### src/rtl/alpha_switch_sequencer.sv
// HDR/HSNR channel-select sequencer: strobe-aligned switching with dwell and settle windows.
// Optional macro ALPHA_SEQ_HOLD_EN: hold sample_out during settle instead of blanking sample_valid.
module alpha_switch_sequencer #(
    parameter int unsigned DWELL_W        = 8,
    parameter int unsigned SETTLE_SAMPLES = 2,
    parameter int unsigned CNT_W          = 16
) (
    input  logic               CLK_24M,
    input  logic               reset,
    input  logic               sample_strobe,
    input  logic               alpha_req,
    input  logic               force_en,
    input  logic               force_alpha,
    input  logic [DWELL_W-1:0] dwell_min,
    input  logic [10:0]        sample_in,
    output logic               alpha_sel,
    output logic [10:0]        sample_out,
    output logic               sample_valid,
    output logic               switching,
    output logic [CNT_W-1:0]   switch_count
);

    localparam int unsigned SETTLE_W = 4;

    typedef enum logic [1:0] {
        ST_STABLE,
        ST_PENDING,
        ST_SETTLE
    } state_t;

    state_t               state_q, state_d;
    logic                 sel_q, sel_d;
    logic [CNT_W-1:0]     count_q, count_d;
    logic [DWELL_W-1:0]   dwell_q, dwell_d;
    logic [SETTLE_W-1:0]  settle_q, settle_d;
    logic [10:0]          out_q, out_d;
    logic                 valid_q, valid_d;
    logic                 switching_q;

    logic req;
    logic dwell_ok;
    logic do_switch;

    always_comb begin
        state_d   = state_q;
        sel_d     = sel_q;
        count_d   = count_q;
        dwell_d   = dwell_q;
        settle_d  = settle_q;
        out_d     = out_q;
        valid_d   = 1'b0;
        do_switch = 1'b0;

        req      = force_en ? force_alpha : alpha_req;
        dwell_ok = force_en || (dwell_q >= dwell_min);

        case (state_q)
            ST_STABLE: begin
                if ((req != sel_q) && dwell_ok) begin
                    if (sample_strobe) do_switch = 1'b1;
                    else               state_d   = ST_PENDING;
                end else if (sample_strobe && (dwell_q != '1)) begin
                    dwell_d = dwell_q + DWELL_W'(1);
                end
            end
            ST_PENDING: begin
                // A cancelled request keeps the dwell already accumulated.
                if (req == sel_q)       state_d   = ST_STABLE;
                else if (sample_strobe) do_switch = 1'b1;
            end
            ST_SETTLE: begin
                if (sample_strobe) begin
                    if (settle_q == SETTLE_W'(1)) state_d  = ST_STABLE;
                    else                          settle_d = settle_q - SETTLE_W'(1);
                end
            end
            default: state_d = ST_STABLE;
        endcase

        if (do_switch) begin
            sel_d    = ~sel_q;
            count_d  = count_q + CNT_W'(1);
            dwell_d  = '0;
            settle_d = SETTLE_W'(SETTLE_SAMPLES);
            state_d  = ST_SETTLE;
        end

        if (sample_strobe) begin
            if (state_q == ST_SETTLE) begin
`ifdef ALPHA_SEQ_HOLD_EN
                valid_d = 1'b1;
`else
                out_d   = sample_in;
                valid_d = 1'b0;
`endif
            end else begin
                out_d   = sample_in;
                valid_d = 1'b1;
            end
        end
    end

    always_ff @(posedge CLK_24M or posedge reset) begin
        if (reset) begin
            state_q     <= ST_STABLE;
            sel_q       <= 1'b0;
            count_q     <= '0;
            dwell_q     <= '0;
            settle_q    <= '0;
            out_q       <= '0;
            valid_q     <= 1'b0;
            switching_q <= 1'b0;
        end else begin
            state_q     <= state_d;
            sel_q       <= sel_d;
            count_q     <= count_d;
            dwell_q     <= dwell_d;
            settle_q    <= settle_d;
            out_q       <= out_d;
            valid_q     <= valid_d;
            switching_q <= (state_d != ST_STABLE);
        end
    end

    assign alpha_sel    = sel_q;
    assign sample_out   = out_q;
    assign sample_valid = valid_q;
    assign switching    = switching_q;
    assign switch_count = count_q;

endmodule
### config.mk
export PLATFORM = asap7
export DESIGN_NAME = alpha_switch_sequencer
export DESIGN_NICKNAME = d
export VERILOG_FILES = /design/src/rtl/alpha_switch_sequencer.sv
export SDC_FILE = /design/constraint.sdc
export NUM_CORES = 1
export LEC_CHECK = 0
export BUFFER_PORTS_ARGS = -buffer_cell BUFx2_ASAP7_75t_R
export CORE_MARGIN = 1.5
export CORE_UTILIZATION = 49
export CORNER = WC
export CTS_BUF_LIST = BUFx4_ASAP7_75t_R
export DETAILED_ROUTE_END_ITERATION = 8
export PLACE_DENSITY = 0.74
export SLEW_MARGIN = 20
export SYNTH_ARGS = -nofsm -noshare
export SYNTH_HDL_FRONTEND = slang
export SYNTH_SLANG_ARGS = --single-unit
### constraint.sdc
# times in ps, capacitances in fF
create_clock -name CLK_24M -period 710 [get_ports CLK_24M]
set_input_delay 106.5 -clock CLK_24M [delete_from_list [all_inputs] [get_ports CLK_24M]]
set_output_delay 106.5 -clock CLK_24M [all_outputs]
set_load 2 [all_outputs]
# After elaboration in Yosys (flattened, before gate mapping)
# Index checks and enable logic that the tools add are counted.
dict set report word_totals {
  register_bits 44
  output_inout_bits 30
  word_cells 54
  in_bits 25
}
dict set report op_classes {
  n_eq_ne 8
  n_lt_le_gt_ge 1
  n_bitwise 1
  reduce_logical 11
  n_addsub 3
  n_mux 22
}
# cell count
set ops {}
lappend ops {{$mux W8} 4}
lappend ops {{$add A16 B1 Y16 const B} 1}
lappend ops {{$mux W4} 4}
lappend ops {{$mux W2} 6}
lappend ops {{$reduce_bool A2 Y1} 5}
lappend ops {{$add A8 B1 Y8 const B} 1}
lappend ops {{$ge A8 B8 Y1} 1}
lappend ops {{$ne A8 B8 Y1 const B} 1}
lappend ops {{$mux W1} 6}
lappend ops {{$pmux W2 S3} 1}
lappend ops {{$reduce_and A3 Y1} 2}
lappend ops {{$eq A4 B1 Y1 const B} 1}
lappend ops {{$ne A2 B2 Y1 const B} 2}
lappend ops {{$sub A4 B1 Y4 const B} 1}
lappend ops {{$eq A2 B1 Y1 const B} 1}
lappend ops {{$eq A2 B2 Y1 const B} 1}
lappend ops {{$logic_and A1 B1 Y1} 2}
lappend ops {{$logic_not A2 Y1} 1}
lappend ops {{$pmux W1 S2} 1}
lappend ops {{$eq A1 B1 Y1} 1}
lappend ops {{$logic_or A1 B1 Y1} 1}
lappend ops {{$ne A1 B1 Y1} 1}
lappend ops {{$not A1 Y1} 1}

# Longest topological paths before layout
dict set report logic_depth {
  word_depth 7
  ltp_mapped 9
}

# Least setup slack after synthesis
# OpenSTA, ideal clock, no wires.
dict set report synth_timing {
  kind {reg-to-reg}
  start {reg dwell_q[5]}
  end {reg count_q[15] (netlist: switch_count[15])}
  n_path_buf 1
  setup_slack_ps 132.1
  stages_incl_launch_ff 9
  arrival_ps 539.9
  period_less_slack_ps 577.9
  cell_sequence {DFFASRHQNx1 > AND2x2 > OR3x1 > OA211x2 > OA211x2 > BUFx6f > OR5x2 > OR5x1 > XNOR2x1}
}
dict set report synth_between {
  elab_chain_cells 5
}
# element line
set synth_lines {}
lappend synth_lines {{start, declared} 34} ;# logic [DWELL_W-1:0] dwell_q, dwell_d;
lappend synth_lines {{start signal, assigned} 117} ;# dwell_q <= dwell_d;
lappend synth_lines {{$ge A8 B8 Y1} 55} ;# dwell_ok = force_en || (dwell_q >= dwell_min);
lappend synth_lines {{$logic_or A1 B1 Y1} 55}
lappend synth_lines {{$logic_and A1 B1 Y1} 59} ;# if ((req != sel_q) && dwell_ok) begin
lappend synth_lines {{$mux W1} 59}
lappend synth_lines {{$pmux W1 S2} 57} ;# case (state_q)
lappend synth_lines {{end signal, assigned} 116} ;# count_q <= count_d;
lappend synth_lines {{end, declared} 33} ;# logic [CNT_W-1:0] count_q, count_d;
# Every way passes these cells.
# A chain may end at the register's enable or synchronous reset.

# Final worst setup path
# Same ends and word-level chain as after synthesis.

==> qor.txt <==
status - finished, final reports clean
GP Congestion - 0.5317
Pwr per Cell Area - 4579 nW/um^2
Post-CTS Setup Bufs - 0
CTS H-tree lvls - 2
# setup viols final - 0
top-count cell post-synth - DFFASRHQNx1
core box area - 66.48 um^2
number of fill cells in the layout - 379
Final min period - 590.3 ps
Worst-Margin Slew - 187.9 ps
top cells by count, synth - 44 x DFFASRHQNx1, 37 x INVx1, 16 x OA21x2
dominant cells by area after synthesis - DFFASRHQNx1 50%, XNOR2x2 7.3%, OA21x2 4.9%, INVx1 4.9%, NAND2x1 4.0%
Rows - 30
Slowest cell on crit path - DFFASRHQNx1
clock latency at the later pin of the worst-skew pair - 81 ps
simple-gate portion of the synthesized area - 0.1906
endpoints failing hold - 0
vias in the first global route - 2063
die footprint - 125.9 um^2
Inserted Diodes - 0
crit path cell chain - AND2x2 > OR3x1 > OA211x2 > OA211x2 > OR5x2 > OR5x1 > XNOR2x1
slowest cell delay on critical path - 130 ps
area leader, netlist - DFFASRHQNx1
Total GRT Usage - 0.05645
RSZ-0062 raised after global routing - no
drt initial violations - 45
max_slew headroom - 0.4129
maximum clock path buffer count - 2
global-route wire length before repair - 918 um
final period utilization - 0.8314
DR vias - 2218
Fmax achieved - 1694 MHz
CTS tree - built
Max Slew Vio Count - 0
distinct cell type count after synthesis - 29
adder-cell share of the synthesized area - 0.007923
critical path endpoint category - flop
Multi-input gate area - 14.27 um^2
root buffer cell - BUFx4
CTS clk-pin slew, worst paths - 38 ps
Congestion Overflow GR - 0
Die Width - 11.22 um
PortBufs - 54
Final nets - 344
maxcap violations - 0
ys flop type - DFFASRHQNx1
Peak VDD IR - 1100 uV
Die Y - 11.22 um
FF-to-FF setup slack - 120 ps
critical path's most frequent cell - OA211x2
top cell type's share of synthesized area - 0.5035
DR WL/cell - 1.484 um
post-synthesis cell count - 217
Clock Skews - 5.714 ps
post-synthesis xor/xnor area fraction - 0.1034
Pleak - 393.6 nW
worst path required time - 762 ps
Starting Density - 0.4982
share of layout cells above drive strength 1 - 0.4063
vias per cell - 5.837
setup TNS - 0 ps
Num Clock Sinks - 44
Ports - 55
largest family of logic cells by synthesized area - simple AND/OR/NAND/NOR gates
post-synthesis compound-gate area fraction - 0.1290
Routed Antenna Nets - 0
Place WS - 125.1 ps
Worst setup SP type - flop
PostCTS Resize Cnt - 0
dpl hpwl - 446.6 um
syn_area_per_cell - 0.1527 um^2
Num CTS Buffers - 5
# DRC - 0
cts hold-fix bufs - 0
Setup WS post-layout - 119.7 ps
Post-Synthesis Cell Area - 33.13 um^2
drt first pass iters - 2
Post-Route WL - 564 um
largest net degree at the start of global routing - 29
WP data arrival - 643 ps
Yosys reg bits - 44
Area Growth Syn to Fin - 25.13%
ys async rst share - 1.000
Hold/Removal Path Class - in -> async
CP Class - reg -> reg
Worst Path Max Fanout - 7
sequential-to-total area share from yosys stat - 0.5035
Register Area - 16.68 um^2
Yosys Warn Count - 1
==> worst max-delay path, delay by kind of cell, from the launching register on <==
family | cells | cell delay [ps]
xor+xnor | 1 | 21
simple gates | 4 | 281
flops | 1 | 130
compound gates | 2 | 128
==> cell usage in the layout (no fill, tap or decap), types with 2 or more instances in the layout <==
cell	instances
XNOR2x1	4
OAI21x1	7
NOR3x1	3
OA211x2	6
MAJx2	2
NOR2x1	4
OA22x2	2
BUFx6f	2
INVx1	36
OR2x2	6
OR4x1	5
TIEHIx1	44
AO21x1	4
AND3x1	4
NAND2x1	15
OA21x2	16
XNOR2x2	15
BUFx4	7
OR3x1	13
BUFx2	56
AND2x2	11
AOI21x1	3
DFFASRHQNx1	44
AND4x1	2
XOR2x2	2
==> kinds of logic (layout without fill, tap and decap cells) <==
kind of cell / Yosys count / count (layout)
AOI/OAI and AO/OA: 39 / 39
adders and majority gates: 2 / 2
buffers and inverters: 43 / 103
other: 1 / 44
DFF: 44 / 44
and+or+nand+nor: 67 / 67
xor gates and xnor gates: 21 / 21
==> final cells by class <==
cell class,instances,share of cell area
Clock buffer,7,0.01724
Clock inverter,1,0.002462
Inverter,37,0.03940
Multi-Input combinational cell,129,0.3444
Sequential cell,44,0.4024
Tap cell,60,0.04221
Tie cell,44,0.04643
Timing Repair Buffer,58,0.1055
==> through the flow <==
step / cells / hold WS [ps] / power (mW) / utilization / area [um^2]
after floorplan: 260 / 91.65 / 0.1448 / - / 35.01
after global placement: 370 / 98.49 / 0.1574 / 0.6068 / 40.34
after detailed placement: 372 / 98.47 / 0.1589 / 0.6112 / 40.63
after CTS: 380 / 42.63 / 0.1909 / 0.6235 / 41.45
after global routing: 380 / 40.48 / 0.1973 / 0.6235 / 41.45
final: 380 / 42.49 / 0.1898 / 0.6235 / 41.45
==> sequential cells by signal (all words and copies together) (netlist names) <==
register and flops:
alpha_sel 1, dwell_q 8, sample_out 11, sample_valid 1
settle_q 4, state_q 2, switch_count 16, switching 1
==> layer usage <==
metal | track usage | routed length [um] | part of all wire
M2 | 0.1173 | 204 | 0.36
M3 | 0.1122 | 279 | 0.49
M4 | 0.02633 | 49 | 0.087
M5 | 0.02092 | 30 | 0.053
M6 | 0 | 0 | 0
M7 | 0 | 0 | 0
==> worst paths after layout <==
| check | startpoint | to | cells past startpoint |
|---|---|---|---|
| max | dwell_q[5]$_DFFE_PP0P_ | switch_count[15]$_DFFE_PP0P_ | 7 |
| max in group asynchronous | reset | dwell_q[4]$_DFFE_PP0P_ | 3 |
| min reg2reg | sample_out[8]$_DFFE_PP0P_ | sample_out[8]$_DFFE_PP0P_ | 2 |
| min | reset | sample_out[10]$_DFFE_PP0P_ | 2 |
| min in group CLK_24M | sample_in[8] | sample_out[8]$_DFFE_PP0P_ | 2 |
| max reg2reg | dwell_q[5]$_DFFE_PP0P_ | switch_count[15]$_DFFE_PP0P_ | 7 |
==> power by group <==
part / switching, mW / internal (mW) / leakage (nW)
Combinational: 0.0343 / 0.0406 / 278
Sequential: 0.0142 / 0.0677 / 102
Clock: 0.0180 / 0.0146 / 13.3
Power figures use the tool's default switching activity.
